==> config.mk <==
export PLATFORM = ihp-sg13g2
export DESIGN_NAME = axi_stream_packet_tx_flat
export DESIGN_NICKNAME = d
export VERILOG_FILES = /design/src/rtl/axi_stream_packet_tx_if.sv /design/src/rtl/axi_stream_packet_tx.sv /design/src/flat_wrapper.sv
export SDC_FILE = /design/constraint.sdc
export NUM_CORES = 1
export LEC_CHECK = 0
export BUFFER_PORTS_ARGS = -buffer_cell sg13g2_buf_4
export CAP_MARGIN = 20
export CELL_PAD_IN_SITES_DETAIL_PLACEMENT = 2
export CELL_PAD_IN_SITES_GLOBAL_PLACEMENT = 2
export CORE_AREA = 20 20 251 254
export DETAILED_ROUTE_END_ITERATION = 12
export DIE_AREA = 0 0 271 274
export GPL_TIMING_DRIVEN = 0
export PLACE_DENSITY = 0.79
export RECOVER_POWER = 100
export SYNTH_ARGS = -nofsm -noshare
export SYNTH_HDL_FRONTEND = slang
export SYNTH_SLANG_ARGS = --single-unit
==> constraint.sdc <==
create_clock -name aclk -period 1.9 [get_ports aclk]
set_input_delay 0.285 -clock aclk [delete_from_list [all_inputs] [get_ports aclk]]
set_output_delay 0.285 -clock aclk [all_outputs]
set_load 0.03 [all_outputs]
==> src/rtl/axi_stream_packet_tx_if.sv <==
// Shared AXI4-Stream word type and the stream interface with master/slave views.
// Kept in one file so the type is always declared before the interface that uses it.

package axi_stream_pkg;
    typedef logic [31:0] data_t;
endpackage

interface axi_stream_if;
    import axi_stream_pkg::*;

    data_t tdata;
    logic  tvalid;
    logic  tlast;
    logic  tready;

    modport master (
        output tdata,
        output tvalid,
        output tlast,
        input  tready
    );

    modport slave (
        input  tdata,
        input  tvalid,
        input  tlast,
        output tready
    );
endinterface

==> src/rtl/axi_stream_packet_tx.sv <==
// Buffered AXI4-Stream packet transmitter: words are loaded locally, then a start pulse
// streams the first pkt_len of them with tlast on the final beat.

module axi_stream_packet_tx
    import axi_stream_pkg::*;
#(
    parameter int unsigned MAX_BEATS = 8,
    parameter int unsigned LEN_W     = $clog2(MAX_BEATS) + 1,
    parameter int unsigned CNT_W     = 16
) (
    input  logic             aclk,
    input  logic             areset_n,

    input  logic             load_valid_i,
    input  data_t            load_data_i,
    output logic             load_ready_o,

    input  logic             start_i,
    input  logic [LEN_W-1:0] pkt_len_i,

    output logic             busy_o,
    output logic             done_o,
    output logic             start_err_o,
    output logic [CNT_W-1:0] pkt_count_o,

    axi_stream_if.master     m_axi_stream
);

    localparam int unsigned      IDX_W     = (MAX_BEATS > 1) ? $clog2(MAX_BEATS) : 1;
    localparam logic [LEN_W-1:0] MaxBeatsL = LEN_W'(MAX_BEATS);

    typedef enum logic {
        StIdle,
        StSend
    } state_e;

    state_e           state_q, state_d;
    logic [LEN_W-1:0] fill_cnt_q, fill_cnt_d;
    logic [LEN_W-1:0] rd_ptr_q, rd_ptr_d;
    logic [LEN_W-1:0] len_q, len_d;
    logic             done_q, done_d;
    logic             start_err_q, start_err_d;
    logic [CNT_W-1:0] pkt_count_q, pkt_count_d;

    data_t            buf_q [MAX_BEATS];

    logic             load_fire;
    logic             beat_fire;
    logic             is_last;
    logic [LEN_W-1:0] eff_len;

    // load_ready is gated by the raw reset so it reads 0 while reset is held.
    always_comb begin
        load_ready_o = areset_n && (state_q == StIdle) && (fill_cnt_q < MaxBeatsL);
        load_fire    = load_valid_i && load_ready_o;
        eff_len      = fill_cnt_q + LEN_W'(load_fire);
        is_last      = (rd_ptr_q == (len_q - LEN_W'(1)));
        beat_fire    = (state_q == StSend) && m_axi_stream.tready;
    end

    always_comb begin
        state_d     = state_q;
        fill_cnt_d  = fill_cnt_q;
        rd_ptr_d    = rd_ptr_q;
        len_d       = len_q;
        done_d      = 1'b0;
        start_err_d = 1'b0;
        pkt_count_d = pkt_count_q;

        unique case (state_q)
            StIdle: begin
                if (load_fire) begin
                    fill_cnt_d = fill_cnt_q + LEN_W'(1);
                end
                if (start_i) begin
                    if ((pkt_len_i == '0) || (pkt_len_i > eff_len)) begin
                        start_err_d = 1'b1;
                    end else begin
                        len_d    = pkt_len_i;
                        rd_ptr_d = '0;
                        state_d  = StSend;
                    end
                end
            end
            StSend: begin
                if (beat_fire) begin
                    rd_ptr_d = rd_ptr_q + LEN_W'(1);
                    if (is_last) begin
                        // Unsent words are dropped; the next packet starts from buffer[0].
                        state_d     = StIdle;
                        fill_cnt_d  = '0;
                        done_d      = 1'b1;
                        pkt_count_d = pkt_count_q + CNT_W'(1);
                    end
                end
            end
            default: state_d = StIdle;
        endcase
    end

    always_ff @(posedge aclk or negedge areset_n) begin
        if (!areset_n) begin
            state_q     <= StIdle;
            fill_cnt_q  <= '0;
            rd_ptr_q    <= '0;
            len_q       <= '0;
            done_q      <= 1'b0;
            start_err_q <= 1'b0;
            pkt_count_q <= '0;
        end else begin
            state_q     <= state_d;
            fill_cnt_q  <= fill_cnt_d;
            rd_ptr_q    <= rd_ptr_d;
            len_q       <= len_d;
            done_q      <= done_d;
            start_err_q <= start_err_d;
            pkt_count_q <= pkt_count_d;
        end
    end

    always_ff @(posedge aclk) begin
        if (load_fire) begin
            buf_q[fill_cnt_q[IDX_W-1:0]] <= load_data_i;
        end
    end

    // tvalid comes straight from the state register so it never depends on tready.
    assign m_axi_stream.tvalid = (state_q == StSend);
    assign m_axi_stream.tlast  = (state_q == StSend) && is_last;
    assign m_axi_stream.tdata  = buf_q[rd_ptr_q[IDX_W-1:0]];

    assign busy_o      = (state_q == StSend);
    assign done_o      = done_q;
    assign start_err_o = start_err_q;
    assign pkt_count_o = pkt_count_q;

endmodule
==> src/flat_wrapper.sv <==
// flat-port wrapper written by rule: the top's interface ports become plain ports
module axi_stream_packet_tx_flat import axi_stream_pkg::*;
#(
    parameter int unsigned MAX_BEATS = 8,
    parameter int unsigned LEN_W     = $clog2(MAX_BEATS) + 1,
    parameter int unsigned CNT_W     = 16
)
  (aclk, areset_n, load_valid_i, load_data_i, load_ready_o, start_i, pkt_len_i, busy_o, done_o, start_err_o, pkt_count_o, m_axi_stream_tdata, m_axi_stream_tvalid, m_axi_stream_tlast, m_axi_stream_tready);
  axi_stream_if m_axi_stream_i ();
  input  logic aclk;
  input  logic areset_n;
  input  logic load_valid_i;
  input  data_t load_data_i;
  output logic load_ready_o;
  input  logic start_i;
  input  logic [LEN_W-1:0] pkt_len_i;
  output logic busy_o;
  output logic done_o;
  output logic start_err_o;
  output logic [CNT_W-1:0] pkt_count_o;
  output wire logic [$bits(m_axi_stream_i.tdata)-1:0] m_axi_stream_tdata;
  output wire logic [$bits(m_axi_stream_i.tvalid)-1:0] m_axi_stream_tvalid;
  output wire logic [$bits(m_axi_stream_i.tlast)-1:0] m_axi_stream_tlast;
  input wire logic [$bits(m_axi_stream_i.tready)-1:0] m_axi_stream_tready;
  assign m_axi_stream_tdata = m_axi_stream_i.tdata;
  assign m_axi_stream_tvalid = m_axi_stream_i.tvalid;
  assign m_axi_stream_tlast = m_axi_stream_i.tlast;
  assign m_axi_stream_i.tready = m_axi_stream_tready;
  axi_stream_packet_tx #(.MAX_BEATS(MAX_BEATS), .LEN_W(LEN_W), .CNT_W(CNT_W)) u_core (.aclk(aclk), .areset_n(areset_n), .load_valid_i(load_valid_i), .load_data_i(load_data_i), .load_ready_o(load_ready_o), .start_i(start_i), .pkt_len_i(pkt_len_i), .busy_o(busy_o), .done_o(done_o), .start_err_o(start_err_o), .pkt_count_o(pkt_count_o), .m_axi_stream(m_axi_stream_i));
endmodule
Word level (Yosys, flattened, before mapping)
Memories as Yosys holds them, arrays and structs flattened.
Index checks and enable logic that the tools add are counted.
{"block": "classes", "bitwise_logic": 2, "muxes": 21, "addsub": 5, "magnitude_cmp": 2, "eq_ne": 6, "n_reduce_logical": 11}
{"op": "2-to-1 mux 4 bit", "n": 6}
{"op": "adder 16 x 1 -> 16 bit, second input constant", "n": 1}
{"op": "one-hot mux 4 bit (2 select lines)", "n": 2}
{"op": "2-to-1 mux 1 bit", "n": 12}
{"op": "AND reduction 3 bit", "n": 4}
{"op": "adder 4 x 1 -> 4 bit, second input constant", "n": 2}
{"op": "inequality test 2 bit, second input constant", "n": 4}
{"op": "logical AND 1 bit", "n": 5}
{"op": "adder 4 x 1 -> 4 bit", "n": 1}
{"op": "== test 4 bit", "n": 1}
{"op": "greater-than comparator 4 bit", "n": 1}
{"op": "zero test 4 bit", "n": 1}
{"op": "less-than comparator 4 bit, second input constant", "n": 1}
{"op": "subtractor 4 x 1 -> 4 bit, second input constant", "n": 1}
{"op": "inequality test 2 x 1 -> 1 bit, second input constant", "n": 1}
{"op": "inverter 1 bit", "n": 2}
{"op": "one-hot mux 1 bit (2 select lines)", "n": 1}
{"op": "logical OR 1 bit", "n": 1}
{"block": "totals", "n_memories": 1, "ram_bits": 256, "elab_cells": 55, "output_inout_bits": 54, "register_bits": 31, "input_bits": 41}
{"memory": "u_core.buf_q", "words": 8, "word_bits": 32, "read_ports": 1, "rd_clocked_by_memory_dff": 0, "write_ports": 1, "line_no": "axi_stream_packet_tx.sv:45", "text": "data_t buf_q [MAX_BEATS];"}

Longest topological paths before layout
Gate-level depths: netlist of the first run.
{"block": "depth", "word_depth": 10, "mapped_depth": 12, "depth_no_buf": 7}

Least setup slack after synthesis of the first run
Ideal clock, no wire load.
{"block": "synth_timing", "kind": "reg-to-output", "startpoint": "register u_core.rd_ptr_q[0]", "endpoint": "output m_axi_stream_tdata[10]", "n_path_buf": 3, "path_stages_with_launch": 6, "arrival_ns": 1.293, "t_required_ns": 1.615, "setup_slack_ns": 0.322, "path_cell_list": "dfrbpq_1 -> buf_8 -> buf_2 -> buf_1 -> mux4_1 -> mux2_1"}
{"block": "synth_via", "elab_chain_len": 1}
{"element": "start, declared", "line_no": "axi_stream_packet_tx.sv:39", "text": "logic [LEN_W-1:0] rd_ptr_q, rd_ptr_d;"}
{"element": "start signal, assigned", "line_no": "axi_stream_packet_tx.sv:113", "text": "rd_ptr_q <= rd_ptr_d;"}
{"element": "memory read (8 x 32 bit)"}
{"element": "end, declared", "line_no": "flat_wrapper.sv:21", "text": "output wire logic [$bits(m_axi_stream_i.tdata)-1:0] m_axi_stream_tdata;"}
No other way between the ends.

Worst setup path in the final report of the first run
{"block": "layout_timing", "startpoint": "input areset_n", "endpoint": "register u_core.rd_ptr_q[1]"}
{"block": "layout_via", "elab_chain_len": 8}
{"element": "start, declared", "line_no": "flat_wrapper.sv:11", "text": "input logic areset_n;"}
{"element": "logical AND 1 bit (2 in a row)", "line_no": "axi_stream_packet_tx.sv:54", "text": "load_ready_o = areset_n && (state_q == StIdle) && (fill_cnt_q < MaxBeatsL);"}
{"element": "logical AND 1 bit", "line_no": "axi_stream_packet_tx.sv:55", "text": "load_fire = load_valid_i && load_ready_o;"}
{"element": "adder 4 x 1 -> 4 bit", "line_no": "axi_stream_packet_tx.sv:56", "text": "eff_len = fill_cnt_q + LEN_W'(load_fire);"}
{"element": "greater-than comparator 4 bit", "line_no": "axi_stream_packet_tx.sv:76", "text": "if ((pkt_len_i == '0) || (pkt_len_i > eff_len)) begin"}
{"element": "logical OR 1 bit", "line_no": "axi_stream_packet_tx.sv:76"}
{"element": "inequality test 2 bit (no line)"}
{"element": "AND reduction 3 bit (no line)"}
No other way between the ends.
A chain may end at the register's enable or synchronous reset.

==> results_dict.tcl, run 1 <==
set metrics [dict create \
    whs_ns 0.179 \
    switching_share_pct 21.7 \
    hp-start "pkt_len_i[0]" \
    initial_utilization_pct 45.4 \
    grt_use_metal4_pct 0 \
    hold_end "u_core.len_q[0]" \
    max_clock_freq_mhz 547 \
    avgSynthCellArea_um2 27.0 \
    slew_violations 0 \
    grt_pass1_vias 9146 \
    cp-end-kind "register" \
    r2r_slack_ns 0.16 \
    clock_sinks 287 \
    path_cells "buf_4 -> buf_1 -> buf_4 -> buf_2 -> and2_1 -> buf_1 -> nand4_1 -> buf_1 -> a21o_1 -> a221oi_1 -> mux2_1 -> buf_4 -> and2_1 -> buf_8 -> o21ai_1" \
    cts.path.max_buffers 3 \
    required_ns 2.09 \
    final.fill_count 2848 \
    timing.rr.start "u_core.fill_cnt_q[1]" \
    num_vias 7793 \
    p_int_mw 17.9 \
    die_x_um 271 \
    metal2_usage_pct 20.5 \
    leakagePower_nw 1670 \
    regToRegEndpoint "u_core.rd_ptr_q[1]" \
    cp_slowest_cell "nand4_1" \
    syn_area_um2 24100 \
    critical_path_buf_inv_count 8 \
    worst_slew_margin_rel_pct 89.8 \
    h-tree-depth 3 \
    wl_metal3_um 21100 \
    path_clk_slew_ns 0.03 \
    period_minus_slack_ns 1.83 \
    top_usage_layer "Metal2" \
    ir_drop_mv 11.5 \
    core_area_um2 53100 \
    routedWlPerCell_um 36.3 \
    critPathKind "input pin to register" \
    maxCapViolCount 0 \
    drcViolationCount 0 \
    clock_power_share_pct 22.7 \
    hold_path.class "input pin to register" \
    avgViaCountPerCell 5.92 \
    grt_pass1_wl_um 71900 \
    worstHoldPathCells 3 \
    place_worst_setup_slack_ns -0.734 \
    wl_metal2_um 26400 \
    firstDrtPassIters 4 \
    drv_fanout 0 \
    final_common_cell "dfrbpq_1" \
    metal3_usage_pct 13.8 \
    die-area_um2 74300 \
    arrival_ns 2.01 \
    instances_no_fill 1317 \
    grt_usage_pct 8.41 \
    holdBufCountCts 0 \
    finClkSkew_ns 0.00770 \
    wl_um 47800 \
    worst_pin_slew_ns 0.256 \
    reg2reg_depth 12 \
    fin_nets 1355 \
    dp_hpwl_um 34700 \
    wl_metal4_um 273 \
    cts_tree "built" \
    dp.cells 1261 \
    setup_viol 0 \
    gp_congestion 0.481 \
    cts_buffers 45 \
    synth_cell_types 32 \
    critPathLaunchType "input pin" \
    tapCellCount 0 \
    combPwrFrac_pct 27.5 \
    crit_fanout 8 \
    rows 61 \
    power_switching_mw 4.96 \
    drtIter0Drc 304 \
    grt_max_degree 9 \
    antenna_found_initial 0 \
    ys_seq_area_share_pct 58.2 \
    power_frac_seq_pct 49.8 \
    fin_ws_ns 0.0718 \
    area_delta_synth_final_pct 22.7 \
    crit_family "buffers and inverters" \
    slowest_delay_ns 0.16 \
    post-route-period-util_pct 96.2 \
    p_per_area_nw_per_um2 772 \
    antenna_cells 0 \
    finalHoldViolCount 0 \
    die_h_um 274 \
    cts_root_buf "buf_8" \
    ant_nets 0 \
    final_cell_mix "dfrbpq_1 (287), mux2_1 (286), tiehi (256), buf_1 (104), mux4_1 (64)" \
    synth.ff_latch_count 287 \
    synth_cells 895 \
    layout-drive-gt1-share_pct 13.0 \
    clk_latency_ns 0.31 \
    io_pins 95 \
    overflow 0 \
    io_buffers 60 \
    yosys_warnings 1 \
    outcome "finished clean" \
]
[state kept, by name, summed over array words and instances (netlist names)]
register            count
u_core.buf_q          256
u_core.busy_o           1
u_core.done_o           1
u_core.fill_cnt_q       4
u_core.len_q            4
u_core.pkt_count_o     16
u_core.rd_ptr_q         4
u_core.start_err_o      1
[cells in the mapped netlist (all sizes together)]
| cell | n | share of area [%] |
|---|---|---|
| tiehi | 1 | 0.030 |
| xor2 | 4 | 0.24 |
| nor2 | 11 | 0.36 |
| mux4 | 64 | 10 |
| nand2b | 6 | 0.23 |
| nor2b | 6 | 0.23 |
| dfrbpq | 287 | 58 |
| nand2 | 17 | 0.51 |
| nand3 | 14 | 0.53 |
| inv | 11 | 0.26 |
| and2 | 7 | 0.26 |
| nand4 | 8 | 0.36 |
| nand3b | 2 | 0.11 |
| a21o | 1 | 0.053 |
| o21ai | 14 | 0.53 |
| and4 | 3 | 0.18 |
| nor4 | 8 | 0.45 |
| xnor2 | 17 | 1.0 |
| and3 | 2 | 0.11 |
| buf | 98 | 3.4 |
| mux2 | 289 | 22 |
| nor3 | 7 | 0.29 |
| a221oi | 5 | 0.30 |
| or2 | 4 | 0.15 |
| a21oi | 9 | 0.34 |
[routing by layer]
metal / vias up / share of wire, %
Metal1: 4153 / -
Metal2: 3606 / 55
Metal3: 34 / 44
Metal4: 0 / 0.57
Metal5: - / 0
[worst register-to-register path, stage delays in order (launching register included)]
cell	delay, ns
dfrbpq_1	0.18
buf_2	0.09
buf_1	0.18
nand2_1	0.16
nor4_1	0.17
buf_2	0.21
a21oi_1	0.09
o21ai_1	0.05
mux2_1	0.12
buf_4	0.11
and2_1	0.11
buf_8	0.09
o21ai_1	0.07
[stage by stage]
| step | area (um2) | total power [mW] | utilization [%] | TNS [ns] |
|---|---|---|---|---|
| 6_report | 29600 | 22.9 | 55.8 | 0 |
| 5_1_grt | 29600 | 23.7 | 55.8 | -0.0000460 |
| 4_1_cts | 29600 | 23.0 | 55.8 | 0 |
| 3_5_place_dp | 27200 | 17.5 | 51.3 | -141.46 |
| 3_3_place_gp | 26900 | 17.3 | 50.6 | -14.04 |
| 2_1_floorplan | 26000 | 15.7 | - | 0 |
[worst max path at each step]
| stage | start | to | cells past startpoint |
|---|---|---|---|
| after floorplan | u_core.rd_ptr_q[0] | m_axi_stream_tdata[10] | 5 |
| after global placement | areset_n | u_core.buf_q[3][11] | 8 |
| after detailed placement | areset_n | u_core.buf_q[2][29] | 11 |
| after CTS | u_core.rd_ptr_q[1] | m_axi_stream_tdata[24] | 6 |
| after global routing | areset_n | u_core.buf_q[0][16] | 13 |
| final | areset_n | u_core.rd_ptr_q[1] | 15 |
[logic make-up (layout without fill, tap and decap cells)]
| kind of cell | after synthesis | in the layout | share of synthesized area, % |
|---|---|---|---|
| multiplexers | 353 | 353 | 31.8 |
| AND/OR/NAND/NOR | 95 | 95 | 3.76 |
| buffers and inverters | 109 | 276 | 3.68 |
| flip-flops | 287 | 287 | 58.2 |
| other | 1 | 256 | 0.0301 |
| XOR/XNOR | 21 | 21 | 1.26 |
| AO/OA/AOI/OAI | 29 | 29 | 1.22 |
[power by group through the flow]
stage	combinational, mW	clock [mW]	sequential [mW]
global placement	5.86	0	11.4
detailed placement	6.04	0	11.5
global route	6.73	5.45	11.5
CTS	6.30	5.24	11.4
floorplan	4.39	0	11.3
finish	6.28	5.19	11.4
[layout make-up]
cell class                      count  area, um2  share of cell area, %
Sequential cell                   287      14100                   47.5
Inverter                           11       61.7                  0.208
Clock inverter                      1       5.44                 0.0184
Clock buffer                       49       2030                   6.84
Buffer                             98        891                   3.01
Tie cell                          256       1860                   6.27
Multi-Input combinational cell    498       9200                   31.1
Timing Repair Buffer              117       1520                   5.13
[what timing repair did]
item | 4_1_cts | 5_1_grt
setup endpoints to repair | 236 | 189
hold endpoints to repair | 0 | 0
gates resized for setup | 77 | 29
setup buffers | 4 | 2
pin swaps | 2 | 2
Power figures use the tool's default switching activity.
==> run 2: changes to the inputs <==
--- a/config.mk
+++ b/config.mk
@@ -5,7 +5,7 @@
 export SDC_FILE = /design/constraint.sdc
 export NUM_CORES = 1
 export LEC_CHECK = 0
-export BUFFER_PORTS_ARGS = -buffer_cell sg13g2_buf_4
+export BUFFER_PORTS_ARGS = -buffer_cell sg13g2_buf_2
 export CAP_MARGIN = 20
 export CELL_PAD_IN_SITES_DETAIL_PLACEMENT = 2
 export CELL_PAD_IN_SITES_GLOBAL_PLACEMENT = 2
==> results_dict.tcl, run 2 (synthesis gave the netlist of run 1 again) <==
set metrics [dict create \
    firstDrtPassIters 4 \
    clock_power_share_pct 22.9 \
    final.fill_count 2895 \
    slowest_delay_ns 0.29 \
    num_vias 7935 \
    power_switching_mw 4.92 \
    layout-drive-gt1-share_pct 12.1 \
    routedWlPerCell_um 36.0 \
    hold_end "u_core.len_q[2]" \
    grt_use_metal4_pct 0 \
    fin_ws_ns 0.0755 \
    wl_metal2_um 26500 \
    critPathKind "input pin to register" \
    arrival_ns 2.01 \
    leakagePower_nw 1670 \
    die_h_um 274 \
    overflow 0 \
    cp_slowest_cell "buf_1" \
    power_frac_seq_pct 50.4 \
    instances_no_fill 1318 \
    required_ns 2.08 \
    holdBufCountCts 0 \
    wl_metal3_um 20700 \
    worstHoldPathCells 3 \
    period_minus_slack_ns 1.82 \
    initial_utilization_pct 45.4 \
    clk_latency_ns 0.31 \
    drcViolationCount 0 \
    reg2reg_depth 11 \
    cts.path.max_buffers 3 \
    tapCellCount 0 \
    hp-start "pkt_len_i[2]" \
    cts_root_buf "buf_8" \
    outcome "finished clean" \
    area_delta_synth_final_pct 21.5 \
    path_cells "buf_2 -> buf_1 -> buf_4 -> buf_4 -> and2_1 -> buf_1 -> nand2_2 -> nor4_2 -> buf_8 -> buf_2 -> buf_1 -> mux2_1" \
    antenna_found_initial 0 \
    largest_register_ffs 256 \
    worst_slew_margin_rel_pct 87.0 \
    post-route-period-util_pct 96.0 \
    crit_fanout 8 \
    placed_area_um2 26900 \
    h-tree-depth 3 \
    path_common_cell "buf_1" \
    ant_nets 0 \
    io_pins 95 \
    gp_congestion 0.484 \
    fin_nets 1356 \
    cp-end-kind "register" \
    metal3_usage_pct 13.2 \
    avgViaCountPerCell 6.02 \
    die-area_um2 74300 \
    core_area_um2 53100 \
    critPathLaunchType "input pin" \
    drv_fanout 0 \
    io_buffers 60 \
    finClkSkew_ns 0.00517 \
    finalHoldViolCount 0 \
    grt_max_degree 9 \
    worst_pin_slew_ns 0.327 \
    setup_viol 0 \
    clock_sinks 287 \
    top_usage_layer "Metal2" \
    whs_ns 0.173 \
    dp.cells 1261 \
    timing.rr.start "u_core.fill_cnt_q[1]" \
    dp_hpwl_um 34400 \
    wl_um 47400 \
    wl_metal4_um 243 \
    final_cell_mix "mux2_1 (288), dfrbpq_1 (287), tiehi (256), buf_1 (114), buf_2 (65)" \
    slew_violations 0 \
    cts_buffers 45 \
    metal2_usage_pct 20.7 \
    switching_share_pct 21.8 \
    antenna_cells 0 \
    die_x_um 271 \
    p_per_area_nw_per_um2 770 \
    stdcell_area_um2 29300 \
    final_common_cell "mux2_1" \
    drtIter0Drc 339 \
    hold_path.class "input pin to register" \
    max_clock_freq_mhz 548 \
    path_clk_slew_ns 0.03 \
    multi_input_area_um2 9190 \
    p_total_mw 22.6 \
    ir_drop_mv 8.65 \
    grt_usage_pct 8.31 \
    place_worst_setup_slack_ns -0.726 \
    maxCapViolCount 0 \
    grt_pass1_vias 9125 \
    seq_area_um2 14100 \
    combPwrFrac_pct 26.6 \
    cts_tree "built" \
    r2r_slack_ns 0.11 \
    regToRegEndpoint "u_core.rd_ptr_q[2]" \
    grt_pass1_wl_um 71200 \
    p_int_mw 17.7 \
    rows 61 \
    rsz0062_at_grt "no" \
]
run 2: changes by cell type in the layout (fill, tap and decap cells not counted), moves of 2 or more:
| cell | before | now |
|---|---|---|
| buf_4 | 58 | 23 |
| buf_2 | 36 | 65 |
| buf_1 | 104 | 114 |
| buf_16 | 44 | 42 |
| mux2_1 | 286 | 288 |
| mux2_2 | 3 | 1 |
run 2: per-stage QoR:
| stage | TNS, ns | util [%] |
|---|---|---|
| final | 0 | 55.2 |
| after global routing | 0 | 55.2 |
| after CTS | 0 | 55.2 |
| after detailed placement | -135.84 | 50.7 |
| after global placement | -61.00 | 50.0 |
| after floorplan | 0 | - |
run 2: what timing repair did:
action                     in CTS  in global routing
pin swaps                       2                  0
setup endpoints to repair     234                163
setup buffers                   7                  0
resized for setup              75                 19
run 2: area by class of cell:
class | count | area share [%]
tie cells | 256 | 6.33
repair buffers | 118 | 4.34
flip-flops and latches | 287 | 47.9
inverters | 11 | 0.217
multi-input cells | 498 | 31.3
plain buffers | 98 | 2.91
clock inverters | 1 | 0.0186
clock buffers | 49 | 6.91
run 2: how the worst max path moves through the flow:
| stage | from | end | slack (ns) | cells after the start |
|---|---|---|---|---|
| 2_1_floorplan | u_core.rd_ptr_q[0] | m_axi_stream_tdata[10] | 0.32 | 5 |
| 3_3_place_gp | areset_n | u_core.buf_q[3][26] | -0.36 | 8 |
| 3_5_place_dp | areset_n | u_core.buf_q[2][30] | -0.73 | 11 |
| 4_1_cts | areset_n | u_core.buf_q[0][5] | 0.0008 | 13 |
| 5_1_grt | u_core.rd_ptr_q[0] | m_axi_stream_tdata[19] | 0.004 | 8 |
| 6_report | areset_n | u_core.buf_q[4][4] | 0.08 | 12 |
run 2: power by group through the flow:
stage / clock network [mW] / logic, mW / registers (mW)
global route: 5.46 / 6.45 / 11.5
global placement: 0 / 5.63 / 11.4
detailed placement: 0 / 5.80 / 11.5
CTS: 5.24 / 6.05 / 11.4
floorplan: 0 / 4.39 / 11.3
finish: 5.18 / 6.02 / 11.4
run 2: worst max-delay path: cells and delay by family:
kind | cells | cell delay (ns)
buf+inv | 8 | 1.09
simple gates | 3 | 0.38
mux | 1 | 0.23
run 2: routing by layer:
metal | vias to the layer above | share of wire (%)
Metal5 | - | 0
Metal4 | 0 | 0.51
Metal3 | 52 | 44
Metal2 | 3740 | 56
Metal1 | 4143 | -
==> run 3: changes to the inputs <==
--- a/config.mk
+++ b/config.mk
@@ -14,7 +14,6 @@
 export DIE_AREA = 0 0 271 274
 export GPL_TIMING_DRIVEN = 0
 export PLACE_DENSITY = 0.79
-export RECOVER_POWER = 100
 export SYNTH_ARGS = -nofsm -noshare
 export SYNTH_HDL_FRONTEND = slang
 export SYNTH_SLANG_ARGS = --single-unit
==> constraint.sdc (replaced) <==
create_clock -name aclk -period 2 [get_ports aclk]
set_input_delay 0.3 -clock aclk [delete_from_list [all_inputs] [get_ports aclk]]
set_output_delay 0.3 -clock aclk [all_outputs]
set_load 0.03 [all_outputs]
==> results_dict.tcl, run 3 (synthesis gave the netlist of run 1 again) <==
set metrics [dict create \
    outcome "finished clean" \
    path_cells "buf_2 -> buf_1 -> buf_2 -> buf_2 -> and2_1 -> buf_1 -> nand2_2 -> nor4_2 -> buf_8 -> buf_2 -> buf_1 -> mux2_1" \
    tapCellCount 0 \
    h-tree-depth 3 \
    firstDrtPassIters 4 \
    fin_nets 1354 \
    dp_hpwl_um 34400 \
    avgViaCountPerCell 5.99 \
    io_buffers 60 \
    instances_no_fill 1316 \
    clk_latency_ns 0.31 \
    seq_area_um2 14100 \
    worst_slew_margin_rel_pct 86.3 \
    reg2reg_depth 11 \
    ir_drop_mv 6.76 \
    core_area_um2 53100 \
    setup_viol 0 \
    clock_sinks 287 \
    post-route-period-util_pct 94.5 \
    crit_family "buffers and inverters" \
    metal2_usage_pct 20.6 \
    final_cell_mix "mux2_1 (289), dfrbpq_1 (287), tiehi (256), buf_2 (98), buf_1 (85)" \
    cts_root_buf "buf_8" \
    arrival_ns 2.07 \
    multi_input_area_um2 9200 \
    critPathKind "input pin to register" \
    leakagePower_nw 1670 \
    cp-end-kind "register" \
    final.fill_count 2883 \
    die-area_um2 74300 \
    grt_max_degree 9 \
    io_pins 95 \
    worstHoldPathCells 3 \
    antenna_found_initial 0 \
    p_per_area_nw_per_um2 731 \
    die_h_um 274 \
    hold_path.class "input pin to register" \
    die_x_um 271 \
    wl_metal4_um 285 \
    largest_register_ffs 256 \
    antenna_cells 0 \
    placed_area_um2 26900 \
    num_vias 7882 \
    period_minus_slack_ns 1.89 \
    routedWlPerCell_um 35.9 \
    worst_pin_slew_ns 0.345 \
    grt_usage_pct 8.29 \
    initial_utilization_pct 45.4 \
    wl_um 47200 \
    cts_buffers 45 \
    area_delta_synth_final_pct 21.2 \
    dp.cells 1261 \
    wl_metal3_um 20700 \
    drv_fanout 0 \
    finalHoldViolCount 0 \
    overflow 0 \
    critical_path_buf_inv_count 8 \
    slew_violations 0 \
    wl_metal2_um 26200 \
    maxCapViolCount 0 \
    layout-drive-gt1-share_pct 14.1 \
    path_clk_slew_ns 0.03 \
    holdBufCountCts 0 \
    cts.path.max_buffers 3 \
    drtIter0Drc 318 \
    grt_pass1_vias 9128 \
    crit_cells 12 \
    top_usage_layer "Metal2" \
    place_worst_setup_slack_ns -0.641 \
    required_ns 2.18 \
    metal3_usage_pct 13.2 \
    final_common_cell "mux2_1" \
    stdcell_area_um2 29300 \
    crit_fanout 8 \
    max_clock_freq_mhz 529 \
    critPathLaunchType "input pin" \
    slowest_delay_ns 0.27 \
    final.setup.tns_ns 0 \
    ant_nets 0 \
    fin_ws_ns 0.111 \
    grt_pass1_wl_um 71000 \
    finClkSkew_ns 0.00560 \
    grt_use_metal4_pct 0 \
    gp_congestion 0.484 \
    path_common_cell "buf_2" \
    rows 61 \
    p_total_mw 21.4 \
    cp_slowest_cell "buf_1" \
    drcViolationCount 0 \
    cts_tree "built" \
]
[run 3: cell types whose count changed in the layout (fill, tap and decap cells not counted)]
cell    delta
buf_1     -29
buf_16     -2
buf_2     +33
buf_4      -3
buf_8      -1
inv_1      +1
inv_2      -1
mux2_1     +1
mux2_2     -1
nor2_1     -1
nor2_2     +1
[run 3: through the flow]
stage | util [%] | hold slack, ns
after floorplan | - | 0.284
after global placement | 50.0 | 0.270
after detailed placement | 50.7 | 0.286
after CTS | 54.9 | 0.168
after global routing | 55.1 | 0.167
final | 55.1 | 0.190
[run 3: power by group]
| group | switching, mW | total, mW | internal (mW) |
|---|---|---|---|
| combinational | 2.36 | 5.62 | 3.27 |
| sequential | 0.601 | 10.8 | 10.2 |
| clock | 1.70 | 4.93 | 3.23 |
[run 3: final cells by class]
type                    count  share of cell area (%)
clock inverters             1                  0.0186
plain buffers              98                    2.99
tie cells                 256                    6.35
multi-input cells         498                    31.4
flip-flops and latches    287                    48.0
clock buffers              49                    6.93
inverters                  11                   0.211
repair buffers            116                    4.04
[run 3: final timing paths]
path | from | end | slack, ns
setup / recovery | areset_n | u_core.buf_q[4][28] | 0.11
hold / removal | pkt_len_i[2] | u_core.len_q[2] | 0.19
setup reg to reg | u_core.fill_cnt_q[1] | u_core.rd_ptr_q[2] | 0.21
hold reg to reg | u_core.pkt_count_o[13] | u_core.pkt_count_o[13] | 0.29
max in group asynchronous | areset_n | u_core.fill_cnt_q[3] | 1.36
min in group asynchronous | areset_n | u_core.pkt_count_o[10] | 0.45
[run 3: worst min-delay path, delay by kind of cell]
| kind | cells | cell delay [ns] |
|---|---|---|
| buffers and inverters | 1 | 0.07 |
| and+or+nand+nor | 1 | 0.05 |
| AOI/OAI and AO/OA | 1 | 0.04 |
[run 3: timing repair]
item / in CTS / in global routing
endpoints found under the setup margin: 222 / 135
gates resized for setup: 48 / 23
cloned: 0 / 0
pin swaps: 2 / 0
hold endpoints to repair: 0 / 0
setup buffers: 5 / 0
[run 3: routing by layer]
layer	vias to the layer above	part of all wire (%)
Metal5	-	0
Metal4	0	0.60
Metal3	50	44
Metal2	3694	56
Metal1	4138	-
